File: src/rtl/hci_core_mem_responder_if.sv
// Shared HCI defaults and the HCI-Core handshake bundle used by the responder.

package hci_package;
  parameter int unsigned DEFAULT_DW = 32;
  parameter int unsigned DEFAULT_BW = 8;
  parameter int unsigned DEFAULT_AW = 32;
endpackage

interface hci_core_intf #(
  parameter int unsigned DW = hci_package::DEFAULT_DW,
  parameter int unsigned BW = hci_package::DEFAULT_BW,
  parameter int unsigned AW = hci_package::DEFAULT_AW,
  parameter int unsigned UW = 1
) ();
  logic             req;
  logic             gnt;
  logic [AW-1:0]    add;
  logic             wen;
  logic [DW-1:0]    data;
  logic [DW/BW-1:0] be;
  logic [UW-1:0]    user;
  logic [DW-1:0]    r_data;
  logic [UW-1:0]    r_user;
  logic             r_valid;
  logic             lrdy;

  modport initiator (
    output req, add, wen, data, be, user, lrdy,
    input  gnt, r_data, r_user, r_valid
  );

  modport target (
    input  req, add, wen, data, be, user, lrdy,
    output gnt, r_data, r_user, r_valid
  );
endinterface

File: src/rtl/hci_core_mem_responder.sv
// HCI-Core target that bridges onto a 1-cycle-latency SRAM port.
// Every grant yields one in-order response. A one-cycle stage tracks the
// access in flight, and a small fall-through FIFO parks responses the
// initiator is not ready to take. Grants are credit-limited so the FIFO
// can never overflow.

module hci_core_mem_responder #(
  parameter int unsigned DW         = hci_package::DEFAULT_DW,
  parameter int unsigned BW         = hci_package::DEFAULT_BW,
  parameter int unsigned AW         = hci_package::DEFAULT_AW,
  parameter int unsigned UW         = 1,
  parameter int unsigned MEM_AW     = 10,
  parameter int unsigned RESP_DEPTH = 2
) (
  input  logic                            clk_i,
  input  logic                            rst_i,
  input  logic                            clear_i,
  hci_core_intf.target                    tcdm_target,
  output logic                            mem_req_o,
  output logic                            mem_we_o,
  output logic [MEM_AW-1:0]               mem_addr_o,
  output logic [DW-1:0]                   mem_wdata_o,
  output logic [DW/BW-1:0]                mem_be_o,
  input  logic [DW-1:0]                   mem_rdata_i,
  output logic [$clog2(RESP_DEPTH+1)-1:0] outstanding_o,
  output logic                            empty_o
);

  localparam int unsigned BEW = DW / BW;
  localparam int unsigned OFF = $clog2(BEW);
  localparam int unsigned CW  = $clog2(RESP_DEPTH + 1);
  localparam int unsigned PW  = (RESP_DEPTH > 1) ? $clog2(RESP_DEPTH) : 1;

  localparam logic [CW-1:0] DEPTH_C = CW'(RESP_DEPTH);
  localparam logic [PW-1:0] LAST_C  = PW'(RESP_DEPTH - 1);

  typedef struct packed {
    logic [DW-1:0] data;
    logic [UW-1:0] user;
  } resp_t;

  // Request side: credit-limited grant, memory port driven straight through
  logic [AW-1:0] add;
  logic          gnt;
  logic          unused_add;
  logic [CW-1:0] outstanding_q;

  assign add         = tcdm_target.add;
  assign gnt         = tcdm_target.req & (outstanding_q < DEPTH_C) & ~clear_i;
  assign mem_req_o   = tcdm_target.req & gnt;
  assign mem_we_o    = ~tcdm_target.wen;
  assign mem_addr_o  = add[OFF +: MEM_AW];
  assign mem_wdata_o = tcdm_target.data;
  assign mem_be_o    = tcdm_target.be;
  // Byte-offset and above-memory address bits carry no information here.
  assign unused_add  = ^add;

  assign tcdm_target.gnt = gnt;

  // Response stage: remembers kind and user tag of the access in flight
  logic          stage_valid_q;
  logic          stage_is_read_q;
  logic [UW-1:0] stage_user_q;
  resp_t         stage_resp;

  // Register one stage entry per grant; clear and reset drop it
  always_ff @(posedge clk_i) begin
    // NOTE: sequential state uses <= so every flop samples pre-edge values.
    if (rst_i || clear_i) begin
      stage_valid_q   <= 1'b0;
      stage_is_read_q <= 1'b0;
      stage_user_q    <= '0;
    end else begin
      stage_valid_q <= gnt;
      if (gnt) begin
        stage_is_read_q <= tcdm_target.wen;
        stage_user_q    <= tcdm_target.user;
      end
    end
  end

  // Read data is only valid in the stage cycle; writes answer with zero.
  assign stage_resp.data = (stage_valid_q && stage_is_read_q) ? mem_rdata_i : '0;
  assign stage_resp.user = stage_valid_q ? stage_user_q : '0;

  // Fall-through response FIFO
  resp_t         fifo_mem [RESP_DEPTH];
  logic [PW-1:0] wr_ptr_q;
  logic [PW-1:0] rd_ptr_q;
  logic [CW-1:0] fifo_cnt_q;
  logic          fifo_empty;
  logic          fifo_full;
  logic          fifo_push;
  logic          fifo_pop;
  logic          r_valid;
  resp_t         r_resp;

  function automatic logic [PW-1:0] ptr_inc(input logic [PW-1:0] p);
    return (p == LAST_C) ? '0 : p + 1'b1;
  endfunction

  assign fifo_empty = (fifo_cnt_q == '0);
  assign fifo_full  = (fifo_cnt_q == DEPTH_C);

  // Oldest response wins: FIFO head if anything is parked, else the stage
  always_comb begin
    // NOTE: defaults first so no path leaves an output unassigned (no latch).
    r_valid = 1'b0;
    r_resp  = '0;
    if (!fifo_empty) begin
      r_valid = 1'b1;
      r_resp  = fifo_mem[rd_ptr_q];
    end else if (stage_valid_q) begin
      r_valid = 1'b1;
      r_resp  = stage_resp;
    end
  end

  // A stage response is parked unless it went straight out this cycle.
  assign fifo_pop  = ~fifo_empty & tcdm_target.lrdy;
  assign fifo_push = stage_valid_q & ~(fifo_empty & tcdm_target.lrdy);

  // FIFO payload storage
  always_ff @(posedge clk_i) begin
    // NOTE: storage is not reset; pointers and count gate every read of it.
    if (fifo_push) begin
      fifo_mem[wr_ptr_q] <= stage_resp;
    end
  end

  // FIFO pointers and occupancy
  always_ff @(posedge clk_i) begin
    if (rst_i || clear_i) begin
      wr_ptr_q   <= '0;
      rd_ptr_q   <= '0;
      fifo_cnt_q <= '0;
    end else begin
      if (fifo_push) wr_ptr_q <= ptr_inc(wr_ptr_q);
      if (fifo_pop)  rd_ptr_q <= ptr_inc(rd_ptr_q);
      case ({fifo_push, fifo_pop})
        2'b10:   fifo_cnt_q <= fifo_cnt_q + 1'b1;
        2'b01:   fifo_cnt_q <= fifo_cnt_q - 1'b1;
        default: fifo_cnt_q <= fifo_cnt_q;
      endcase
    end
  end

  // Credit counter: +1 per grant, -1 per accepted response
  logic consumed;
  assign consumed = r_valid & tcdm_target.lrdy;

  always_ff @(posedge clk_i) begin
    if (rst_i || clear_i) begin
      outstanding_q <= '0;
    end else begin
      case ({gnt, consumed})
        2'b10:   outstanding_q <= outstanding_q + 1'b1;
        2'b01:   outstanding_q <= outstanding_q - 1'b1;
        default: outstanding_q <= outstanding_q;
      endcase
    end
  end

  assign tcdm_target.r_valid = r_valid;
  assign tcdm_target.r_data  = r_resp.data;
  assign tcdm_target.r_user  = r_resp.user;
  assign outstanding_o       = outstanding_q;
  assign empty_o             = (outstanding_q == '0);

  // The credit limit makes a push into a full FIFO unreachable.
  fifo_no_overflow_a: assert property (
    @(posedge clk_i) disable iff (rst_i) !(fifo_push && fifo_full)
  );

endmodule

File: src/flat_wrapper.sv
// flat-port wrapper written by rule: the top's interface ports become plain ports
module hci_core_mem_responder_flat 
#(
  parameter int unsigned DW         = hci_package::DEFAULT_DW,
  parameter int unsigned BW         = hci_package::DEFAULT_BW,
  parameter int unsigned AW         = hci_package::DEFAULT_AW,
  parameter int unsigned UW         = 1,
  parameter int unsigned MEM_AW     = 10,
  parameter int unsigned RESP_DEPTH = 2
)
  (clk_i, rst_i, clear_i, mem_req_o, mem_we_o, mem_addr_o, mem_wdata_o, mem_be_o, mem_rdata_i, outstanding_o, empty_o, tcdm_target_req, tcdm_target_add, tcdm_target_wen, tcdm_target_data, tcdm_target_be, tcdm_target_user, tcdm_target_lrdy, tcdm_target_gnt, tcdm_target_r_data, tcdm_target_r_user, tcdm_target_r_valid);
  hci_core_intf #(.DW(DW), .BW(BW), .AW(AW), .UW(UW)) tcdm_target_i ();
  input  logic clk_i;
  input  logic rst_i;
  input  logic clear_i;
  output logic mem_req_o;
  output logic mem_we_o;
  output logic [MEM_AW-1:0] mem_addr_o;
  output logic [DW-1:0] mem_wdata_o;
  output logic [DW/BW-1:0] mem_be_o;
  input  logic [DW-1:0] mem_rdata_i;
  output logic [$clog2(RESP_DEPTH+1)-1:0] outstanding_o;
  output logic empty_o;
  input wire logic [$bits(tcdm_target_i.req)-1:0] tcdm_target_req;
  input wire logic [$bits(tcdm_target_i.add)-1:0] tcdm_target_add;
  input wire logic [$bits(tcdm_target_i.wen)-1:0] tcdm_target_wen;
  input wire logic [$bits(tcdm_target_i.data)-1:0] tcdm_target_data;
  input wire logic [$bits(tcdm_target_i.be)-1:0] tcdm_target_be;
  input wire logic [$bits(tcdm_target_i.user)-1:0] tcdm_target_user;
  input wire logic [$bits(tcdm_target_i.lrdy)-1:0] tcdm_target_lrdy;
  output wire logic [$bits(tcdm_target_i.gnt)-1:0] tcdm_target_gnt;
  output wire logic [$bits(tcdm_target_i.r_data)-1:0] tcdm_target_r_data;
  output wire logic [$bits(tcdm_target_i.r_user)-1:0] tcdm_target_r_user;
  output wire logic [$bits(tcdm_target_i.r_valid)-1:0] tcdm_target_r_valid;
  assign tcdm_target_i.req = tcdm_target_req;
  assign tcdm_target_i.add = tcdm_target_add;
  assign tcdm_target_i.wen = tcdm_target_wen;
  assign tcdm_target_i.data = tcdm_target_data;
  assign tcdm_target_i.be = tcdm_target_be;
  assign tcdm_target_i.user = tcdm_target_user;
  assign tcdm_target_i.lrdy = tcdm_target_lrdy;
  assign tcdm_target_gnt = tcdm_target_i.gnt;
  assign tcdm_target_r_data = tcdm_target_i.r_data;
  assign tcdm_target_r_user = tcdm_target_i.r_user;
  assign tcdm_target_r_valid = tcdm_target_i.r_valid;
  hci_core_mem_responder #(.DW(DW), .BW(BW), .AW(AW), .UW(UW), .MEM_AW(MEM_AW), .RESP_DEPTH(RESP_DEPTH)) u_core (.clk_i(clk_i), .rst_i(rst_i), .clear_i(clear_i), .tcdm_target(tcdm_target_i), .mem_req_o(mem_req_o), .mem_we_o(mem_we_o), .mem_addr_o(mem_addr_o), .mem_wdata_o(mem_wdata_o), .mem_be_o(mem_be_o), .mem_rdata_i(mem_rdata_i), .outstanding_o(outstanding_o), .empty_o(empty_o));
endmodule
File: config.mk
export PLATFORM = asap7
export DESIGN_NAME = hci_core_mem_responder_flat
export DESIGN_NICKNAME = d
export VERILOG_FILES = /design/src/rtl/hci_core_mem_responder_if.sv /design/src/rtl/hci_core_mem_responder.sv /design/src/flat_wrapper.sv
export SDC_FILE = /design/constraint.sdc
export NUM_CORES = 1
export LEC_CHECK = 0
export ABC_AREA = 1
export BUFFER_PORTS_ARGS = -buffer_cell BUFx2_ASAP7_75t_R
export CAP_MARGIN = 20
export CORE_ASPECT_RATIO = 1.1
export CORE_MARGIN = 1
export CORE_UTILIZATION = 46
export CORNER = TC
export CTS_CLUSTER_DIAMETER = 8
export DETAILED_ROUTE_END_ITERATION = 10
export PLACE_DENSITY = 0.76
export SYNTH_ARGS = -nofsm -noshare
export SYNTH_HDL_FRONTEND = slang
export SYNTH_SLANG_ARGS = --single-unit
File: constraint.sdc
# times in ps, capacitances in fF
create_clock -name clk_i -period 320 [get_ports clk_i]
set_input_delay 64 -clock clk_i [delete_from_list [all_inputs] [get_ports clk_i]]
set_output_delay 64 -clock clk_i [all_outputs]
set_load 2 [all_outputs]
==> flow_metrics.env, run 1 <==
export IMPL_design_area_um2=69.1
export IMPL_cp_arrival_ps=267
export IMPL_num_antenna_cells=0
export IMPL_timing_rr_start="u_core.stage_valid_q$_SDFF_PP0_"
export IMPL_synth_cells=509
export IMPL_die_height_um=14.1
export IMPL_min_delay_start="tcdm_target_wen"
export IMPL_start_util=0.473
export IMPL_drv_slew=0
export IMPL_synth_nets=616
export IMPL_fp_dieW_um=13.0
export IMPL_ant_nets=0
export IMPL_maxCapViolCount=0
export IMPL_dp_cells=609
export IMPL_regToRegEndpoint="u_core.fifo_mem[0][30]$_DFFE_PP_"
export IMPL_power_density_nw_per_um2=9630
export IMPL_cts_buffers=9
export IMPL_ys_seq_area_frac=0.360
export IMPL_clk_pin_slew_ps=22
export IMPL_holdWs_ps=24.8
export IMPL_crit_path_end_kind="primary output"
export IMPL_yosysWarnings=1
export IMPL_cts_buffer_depth=2
export IMPL_synth_area_um2=61.6
export IMPL_clock_latency_ps=63
export IMPL_fin_crit_sh=1.03
export IMPL_place_congestion=0.521
export IMPL_hpwl_um=803
export IMPL_io_pins=193
export IMPL_drtIter0Drc=62
export IMPL_fmax_mhz=3020
export IMPL_path_class="reg -> out"
export IMPL_first_global_vias=4217
export IMPL_post_drt_wl_per_cell_um=1.80
export IMPL_peakVddDrop_uv=4060
export IMPL_crit_fanout=8
export IMPL_finalWirelength_um=1140
export IMPL_slowest_stage="DFFHQNx2"
export IMPL_drive_above_1_share=0.362
export IMPL_drt_first_pass_iters=3
export IMPL_violations="negative setup slack"
export IMPL_rsz0062_at_grt="true"
export IMPL_worst_pin_slew_ps=90.0
export IMPL_setup_slack_ps=-10.6
export IMPL_dpl_cell_area_um2=64.7
export IMPL_vias_per_cell=6.67
export IMPL_r2r_cells=7
export IMPL_skew_ps=4.12
export IMPL_period_minus_slack_ps=331
export IMPL_grt_usage=0.0779
export IMPL_finalHoldViolations=0
export IMPL_power_leakage_nw=71.6
export IMPL_maxSlewHeadroom=0.719
export IMPL_path_cells="BUFx6f > BUFx12f > NAND2x1 > OA211x2 > AO21x1 > BUFx3"
export IMPL_overflow=0
export IMPL_start_kind="register"
export IMPL_route_detailed_drc=0
export IMPL_required_ps=256
export IMPL_dieArea_um2=184
export IMPL_max_stage_delay_ps=64
export IMPL_grt_max_degree=43
export IMPL_portBuffers=78
export IMPL_fin_cells=632
export IMPL_ys_types=24
export IMPL_cts_hold_fix_buffers=0
export IMPL_htreeDepth=3
export IMPL_design_core_area_um2=130
export IMPL_min_path_type="in -> reg"
export IMPL_status="finished with violations"
export IMPL_fp_row_count=44
export IMPL_cts_sinks=76
export IMPL_cts_tree="done"
export IMPL_vias=4213
export IMPL_grt_first_pass_wirelength_um=1840
export IMPL_final_core_util=0.531
export IMPL_setup_violations=33
export IMPL_ys_ff_latch=76
export IMPL_r2r_slack_ps=40
export IMPL_root_buffer="BUFx4"
export IMPL_syn_to_final_growth_pct=12.2
export IMPL_whs_path_depth=2
export IMPL_fin_nets=646
export IMPL_synth_avg_cell_area_um2=0.121
export IMPL_hold_end="u_core.stage_is_read_q$_SDFFE_PP0P_"
==> per-stage QoR <==
stage / total power [W] / worst slack, ps / TNS [ps]
finish: 0.000666 / -10.6 / -234
detailed placement: 0.000481 / 34.6 / 0
global placement: 0.000477 / 37.3 / 0
global route: 0.000687 / -21.2 / -565
CTS: 0.000662 / -12.2 / -293
floorplan: 0.000474 / 45.3 / 0
==> how the worst max path moves through the flow <==
stage | start | end | slack (ps) | depth (start not counted)
floorplan | register | tcdm_target_r_data[15] | 45 | 5
global placement | tcdm_target_lrdy | u_core.fifo_mem[0][25]$_DFFE_PP_ | 37 | 7
detailed placement | tcdm_target_lrdy | u_core.fifo_mem[1][12]$_DFFE_PP_ | 35 | 7
CTS | register | tcdm_target_r_data[5] | -12 | 5
global route | register | tcdm_target_r_data[11] | -21 | 5
finish | register | tcdm_target_r_data[20] | -11 | 6
==> placed cells by master (no fill, tap or decap) <==
| cell | netlist | layout |
|---|---|---|
| DFFHQNx1 | 76 | 75 |
| NOR2x1 | 73 | 73 |
| AOI21x1 | 70 | 70 |
| BUFx2 | 66 | 66 |
| INVx1 | 43 | 43 |
| AO21x1 | 35 | 35 |
| OA211x2 | 34 | 34 |
| NAND2x1 | 38 | 26 |
| BUFx3 | 9 | 23 |
| AND3x1 | 34 | 17 |
| AND3x2 | 0 | 16 |
| NAND2x2 | 3 | 15 |
| BUFx6f | 3 | 10 |
| BUFx4 | 0 | 9 |
| OAI21x1 | 6 | 6 |
| AND2x2 | 4 | 4 |
| OA21x2 | 3 | 3 |
| BUFx10 | 0 | 3 |
| BUFx4f | 0 | 3 |
| XOR2x2 | 2 | 2 |
| BUFx12f | 3 | 2 |
| INVx2 | 1 | 1 |
| AND3x4 | 0 | 1 |
| OA22x2 | 1 | 1 |
| NOR2x2 | 1 | 1 |
| AO21x2 | 1 | 1 |
| NAND3x1 | 1 | 1 |
| OR3x1 | 1 | 1 |
| OR2x2 | 1 | 1 |
| DFFHQNx2 | 0 | 1 |
==> kinds of logic after synthesis <==
group / share of synthesized area
AOI/OAI and AO/OA: 0.267
xor gates and xnor gates: 0.00520
buffers and inverters: 0.142
DFF: 0.360
and+or+nand+nor: 0.226
==> per-layer routing <==
layer | vias up | share of wire | track usage | routed length [µm]
M1 | 1686 | - | - | -
M2 | 2185 | 0.36 | 0.161 | 409
M3 | 207 | 0.48 | 0.155 | 551
M4 | 127 | 0.093 | 0.0250 | 106
M5 | 8 | 0.062 | 0.0397 | 70
M6 | 0 | 0 | 0.00108 | 0
M7 | - | 0 | 0 | 0
==> worst max-delay path: cells and delay by family (launching register included) <==
family                 cells  cell delay [ps]
AOI/OAI and AO/OA          2               60
buffers and inverters      3               65
DFF                        1               64
and+or+nand+nor            1               10
==> what timing repair did <==
action                     CTS  global route
setup endpoints to repair   33            34
gates resized for setup     26            36
cloned                       2             0
setup buffers                4             1
pin swaps                    0            14
==> area by class of cell <==
class                           count  area [µm²]
Clock buffer                       16        1.78
Fill cell                         688        61.1
Inverter                           44        1.94
Multi-Input combinational cell    308        31.8
Sequential cell                    76        22.2
Tap cell                           88        2.57
Timing Repair Buffer              100        8.91
==> cells in the mapped netlist <==
master | number | area share
OA211x2 | 34 | 0.064
BUFx6f | 3 | 0.0071
DFFHQNx1 | 76 | 0.36
NOR2x1 | 73 | 0.10
AND3x1 | 34 | 0.048
INVx1 | 43 | 0.031
AOI21x1 | 70 | 0.13
AND2x2 | 4 | 0.0057
NAND2x2 | 3 | 0.0071
BUFx2 | 66 | 0.078
OA22x2 | 1 | 0.0024
OA21x2 | 3 | 0.0050
XOR2x2 | 2 | 0.0052
NAND3x1 | 1 | 0.0026
BUFx3 | 9 | 0.013
NAND2x1 | 38 | 0.054
NOR2x2 | 1 | 0.0024
OAI21x1 | 6 | 0.011
AO21x2 | 1 | 0.0017
BUFx12f | 3 | 0.013
AO21x1 | 35 | 0.050
INVx2 | 1 | 0.00095
OR2x2 | 1 | 0.0014
OR3x1 | 1 | 0.0014
==> flip-flops by register name, indices dropped and copies added (netlist names), named ones only <==
| name | cells |
|---|---|
| u_core.outstanding_o | 2 |
| u_core.stage_valid_q | 1 |
| u_core.fifo_cnt_q | 2 |
| u_core.stage_user_q | 1 |
| u_core.rd_ptr_q | 1 |
| u_core.fifo_mem | 66 |
| u_core.stage_is_read_q | 1 |
| u_core.wr_ptr_q | 1 |
==> where the power goes <==
part	switching (W)	total, W	leakage (nW)	internal (W)
Combinational	0.0000437	0.0000975	52.5	0.0000538
Sequential	0.0000369	0.000379	16.9	0.000342
Clock	0.0000926	0.000190	2.17	0.0000969
Total	0.000173	0.000666	71.6	0.000493
No activity file was read; power rests on OpenSTA's default activity.
==> inputs of run 2 (changes only) <==
CTS_BUF_LIST = BUFx8_ASAP7_75t_R   (was default)
==> flow_metrics.env, run 2 (synthesis gave the netlist of run 1 again) <==
export IMPL_status="finished with violations"
export IMPL_violations="negative setup slack"
export IMPL_fin_crit_sh=1.01
export IMPL_drv_slew=0
export IMPL_slowest_stage="DFFHQNx2"
export IMPL_maxCapViolCount=0
export IMPL_clk_pin_slew_ps=15
export IMPL_switchingPower_w=0.000172
export IMPL_route_detailed_drc=0
export IMPL_r2r_slack_ps=42
export IMPL_power_density_nw_per_um2=10100
export IMPL_cp_arrival_ps=258
export IMPL_cts_buffer_depth=2
export IMPL_hold_end="u_core.stage_is_read_q$_SDFFE_PP0P_"
export IMPL_setup_violations=8
export IMPL_cts_hold_fix_buffers=0
export IMPL_mostFrequentLayoutCell="BUFx2"
export IMPL_rsz0062_at_grt="true"
export IMPL_syn_to_final_growth_pct=10.1
export IMPL_fin_nets=643
export IMPL_p_clk_frac=0.314
export IMPL_vias=4176
export IMPL_cts_sinks=76
export IMPL_p_int_w=0.000514
export IMPL_grt_first_pass_wirelength_um=1810
export IMPL_largest_reg_flops=66
export IMPL_hpwl_um=803
export IMPL_ant_nets=0
export IMPL_maxSlewHeadroom=0.713
export IMPL_required_ps=256
export IMPL_path_class="reg -> out"
export IMPL_first_global_vias=4179
export IMPL_peakVddDrop_uv=3940
export IMPL_period_minus_slack_ps=322
export IMPL_start_kind="register"
export IMPL_dieArea_um2=184
export IMPL_setup_slack_ps=-1.73
export IMPL_r2r_cells=7
export IMPL_m4WireLength_um=108
export IMPL_wl_m2_um=390
export IMPL_wl_m3_um=536
export IMPL_dp_cells=609
export IMPL_timing_rr_start="u_core.stage_valid_q$_SDFF_PP0_"
export IMPL_critPathTopFamily="flip-flops"
export IMPL_clock_latency_ps=53
export IMPL_regToRegEndpoint="u_core.fifo_mem[0][6]$_DFFE_PP_"
export IMPL_fin_cells=629
export IMPL_place_congestion=0.521
export IMPL_drt_first_pass_iters=2
export IMPL_path_buf_inv=2
export IMPL_start_util=0.473
export IMPL_skew_ps=2.77
export IMPL_fp_row_count=44
export IMPL_crit_path_end_kind="primary output"
export IMPL_grt_usage=0.0763
export IMPL_max_stage_delay_ps=63
export IMPL_power_leakage_nw=68.4
export IMPL_layout_common_cells="BUFx2 (78), DFFHQNx1 (75), NOR2x1 (73)"
export IMPL_min_path_type="in -> reg"
export IMPL_swShare=0.251
export IMPL_drive_above_1_share=0.329
export IMPL_post_place_ws_ps=34.6
export IMPL_overflow=0
export IMPL_root_buffer="BUFx8"
export IMPL_die_height_um=14.1
export IMPL_portBuffers=78
export IMPL_finalHoldViolations=0
export IMPL_top_register="u_core.fifo_mem"
export IMPL_seq_power_share=0.550
export IMPL_fp_dieW_um=13.0
export IMPL_worst_pin_slew_ps=91.8
export IMPL_io_pins=193
export IMPL_path_cells="BUFx10 > NAND2x1 > OA211x2 > AO21x1 > BUFx2"
export IMPL_p_total_w=0.000687
export IMPL_fmax_mhz=3110
export IMPL_whs_path_depth=2
export IMPL_setup_tns_ps=-7.01
export IMPL_crit_fanout=36
export IMPL_drtIter0Drc=59
export IMPL_cts_buffers=9
export IMPL_finalWirelength_um=1110
export IMPL_post_drt_wl_per_cell_um=1.76
export IMPL_num_antenna_cells=0
export IMPL_htreeDepth=3
export IMPL_combPwrFrac=0.136
export IMPL_min_delay_start="tcdm_target_wen"
export IMPL_vias_per_cell=6.64
export IMPL_design_core_area_um2=130
export IMPL_cts_tree="done"
export IMPL_grt_max_degree=43
[run 2: repair_timing]
action | CTS | global route
resized for setup | 7 | 20
setup endpoints to repair | 32 | 32
endpoints found under the hold margin | 0 | 0
setup buffers | 3 | 1
[run 2: per-stage QoR]
stage | instance area (µm²) | hold WS (ps) | util
after floorplan | 61.6 | 51.5 | -
after global placement | 64.7 | 52.5 | 0.497
after detailed placement | 64.7 | 53.1 | 0.497
after CTS | 67.4 | 34.8 | 0.517
after global routing | 67.9 | 34.0 | 0.521
final | 67.9 | 36.0 | 0.521
[run 2: worst register-to-register path: cells and delay by family (launching register included)]
kind	cells	stage delay [ps]
simple gates	2	56
compound gates	2	62
flops	1	58
buf+inv	3	88
[run 2: routing by layer]
metal,GRT usage,share of wire
M2,0.157,0.35
M3,0.150,0.48
M4,0.0308,0.098
M5,0.0355,0.063
M6,0.00108,0
M7,0,0
[run 2: power groups by stage]
stage	Combinational (W)	Sequential [W]	Clock (W)
after global routing	0.0000992	0.000381	0.000228
final	0.0000933	0.000378	0.000215
after detailed placement	0.0000931	0.000387	0
after CTS	0.0000938	0.000379	0.000219
after global placement	0.0000909	0.000386	0
after floorplan	0.0000899	0.000384	0
[run 2: layout make-up]
class / instances / area [µm²]
inverter: 44 / 1.94
sequential: 76 / 22.2
tap: 88 / 2.57
fill: 686 / 62.3
clock buffer: 11 / 1.92
clock inverter: 5 / 0.248
timing repair buffer: 97 / 7.99
multi-input combinational: 308 / 31.1
[run 2: how the worst max path moves through the flow]
stage / cells past startpoint / endpoint / slack (ps) / start
final: 5 / tcdm_target_r_data[5] / -2 / register
after global routing: 5 / tcdm_target_r_data[11] / -8 / register
after CTS: 5 / tcdm_target_r_data[5] / -0.9 / register
after detailed placement: 7 / u_core.fifo_mem[1][12]$_DFFE_PP_ / 35 / tcdm_target_lrdy
after floorplan: 5 / tcdm_target_r_data[15] / 45 / register
after global placement: 7 / u_core.fifo_mem[0][25]$_DFFE_PP_ / 37 / tcdm_target_lrdy
==> inputs of run 3 (changes only) <==
MAX_ROUTING_LAYER = M5   (was default)
PLACE_DENSITY = default   (was 0.76)
PLACE_DENSITY_LB_ADDON = 0.12   (was default)
==> flow_metrics.env, run 3 (synthesis gave the netlist of run 1 again) <==
export IMPL_status="finished, final reports clean"
export IMPL_io_pins=193
export IMPL_drv_slew=0
export IMPL_setup_violations=0
export IMPL_cts_sinks=76
export IMPL_place_congestion=0.542
export IMPL_layout_common_cells="BUFx2 (75), DFFHQNx1 (75), NOR2x1 (73)"
export IMPL_fin_crit_sh=0.994
export IMPL_finalHoldViolations=0
export IMPL_regToRegEndpoint="u_core.fifo_mem[0][30]$_DFFE_PP_"
export IMPL_num_antenna_cells=0
export IMPL_setup_tns_ps=0
export IMPL_r2r_cells=7
export IMPL_fin_nets=652
export IMPL_slowest_stage="DFFHQNx2"
export IMPL_drtIter0Drc=57
export IMPL_finalWirelength_um=1120
export IMPL_drive_above_1_share=0.313
export IMPL_worst_pin_slew_ps=72.4
export IMPL_hpwl_um=808
export IMPL_maxSlewHeadroom=0.774
export IMPL_crit_fanout=46
export IMPL_top_register="u_core.fifo_mem"
export IMPL_skew_ps=4.57
export IMPL_grt_max_degree=47
export IMPL_path_class="reg -> out"
export IMPL_drt_first_pass_iters=3
export IMPL_dieArea_um2=184
export IMPL_wl_m2_um=457
export IMPL_period_minus_slack_ps=318
export IMPL_fmax_mhz=3140
export IMPL_peakVddDrop_uv=4350
export IMPL_root_buffer="BUFx8"
export IMPL_cts_tree="done"
export IMPL_first_global_vias=3979
export IMPL_timing_rr_start="u_core.fifo_cnt_q[1]$_SDFFE_PP0P_"
export IMPL_final_core_util=0.529
export IMPL_m4WireLength_um=82
export IMPL_clock_latency_ps=55
export IMPL_path_cells="BUFx16f > NAND2x1 > OA211x2 > AO21x1 > BUFx2"
export IMPL_portBuffers=78
export IMPL_grt_first_pass_wirelength_um=1820
export IMPL_start_kind="register"
export IMPL_min_delay_start="tcdm_target_wen"
export IMPL_max_stage_delay_ps=65
export IMPL_syn_to_final_growth_pct=11.7
export IMPL_wl_m3_um=519
export IMPL_overflow=0
export IMPL_crit_path_end_kind="primary output"
export IMPL_cp_arrival_ps=254
export IMPL_vias_per_cell=6.53
export IMPL_start_util=0.473
export IMPL_cts_hold_fix_buffers=0
export IMPL_whs_path_depth=2
export IMPL_r2r_slack_ps=42
export IMPL_maxCapViolCount=0
export IMPL_die_height_um=14.1
export IMPL_ant_nets=0
export IMPL_clk_pin_slew_ps=15
export IMPL_largest_reg_flops=66
export IMPL_min_path_type="in -> reg"
export IMPL_required_ps=256
export IMPL_fp_row_count=44
export IMPL_cts_buffer_depth=2
export IMPL_route_detailed_drc=0
export IMPL_htreeDepth=3
export IMPL_vias=4168
export IMPL_power_leakage_nw=71.1
export IMPL_hold_end="u_core.stage_is_read_q$_SDFFE_PP0P_"
export IMPL_power_density_nw_per_um2=9890
export IMPL_fp_dieW_um=13.0
export IMPL_cts_buffers=9
export IMPL_rsz0062_at_grt="true"
export IMPL_grt_usage=0.100
export IMPL_design_core_area_um2=130
export IMPL_post_drt_wl_per_cell_um=1.76
-- run 3: changes by cell type in the layout (fill, tap and decap cells not counted), moves of 2 or more --
cell / before / now
BUFx2: 78 / 75
BUFx4f: 2 / 0
BUFx10: 2 / 0
AND3x2: 15 / 1
AND3x1: 18 / 33
BUFx3: 9 / 17
BUFx6f: 6 / 12
-- run 3: per-layer routing --
layer  up-vias  global-route usage  share of wire
M7           -                   -              0
M6           0                   -              0
M5           0              0.0344          0.057
M4         128              0.0292          0.073
M3         198               0.148           0.46
M2        2144               0.167           0.41
M1        1698                   -              -
-- run 3: how the worst max path moves through the flow --
stage / start / endpoint / slack [ps] / cells after the start
5_1_grt: register / tcdm_target_r_data[21] / -8 / 5
3_5_place_dp: u_core.fifo_cnt_q[0]$_SDFFE_PP0P_ / u_core.fifo_mem[0][28]$_DFFE_PP_ / 27 / 6
3_3_place_gp: u_core.fifo_cnt_q[0]$_SDFFE_PP0P_ / u_core.fifo_mem[0][29]$_DFFE_PP_ / 30 / 6
4_1_cts: register / tcdm_target_r_data[21] / -2 / 5
6_report: register / tcdm_target_r_data[2] / 2 / 5
2_1_floorplan: register / tcdm_target_r_data[15] / 45 / 5
-- run 3: timing repair --
item | CTS | global route
resized for setup | 5 | 12
setup buffers | 6 | 1
endpoints found under the setup margin | 33 | 32
pin swaps | 1 | 1
-- run 3: metrics by stage --
step	setup slack (ps)	area (µm²)	cells	power [W]	hold slack, ps
3_5_place_dp	27.3	65.6	615	0.000481	53.0
6_report	1.94	68.9	638	0.000681	36.5
2_1_floorplan	45.3	61.6	509	0.000474	51.5
3_3_place_gp	30.1	65.6	615	0.000479	52.5
5_1_grt	-7.79	68.9	638	0.000703	33.9
4_1_cts	-2.05	68.3	637	0.000685	35.0
-- run 3: critical path, delay by kind of cell, from the launching register on --
kind                   cells  cell delay, ps
AO/OA/AOI/OAI              2              61
flip-flops                 1              65
buffers and inverters      2              56
AND/OR/NAND/NOR            1              12
-- run 3: where the power goes --
group,switching [W],internal (W)
sequential,0.0000331,0.000345
clock,0.0000986,0.000110
combinational,0.0000431,0.0000516
-- run 3: layout make-up --
type	instances	area (µm²)
timing repair buffer	106	9.29
clock buffer	10	1.75
inverter	44	1.94
multi-input combinational	308	30.9
fill	732	61.4
clock inverter	6	0.306
tap	88	2.57
sequential	76	22.2
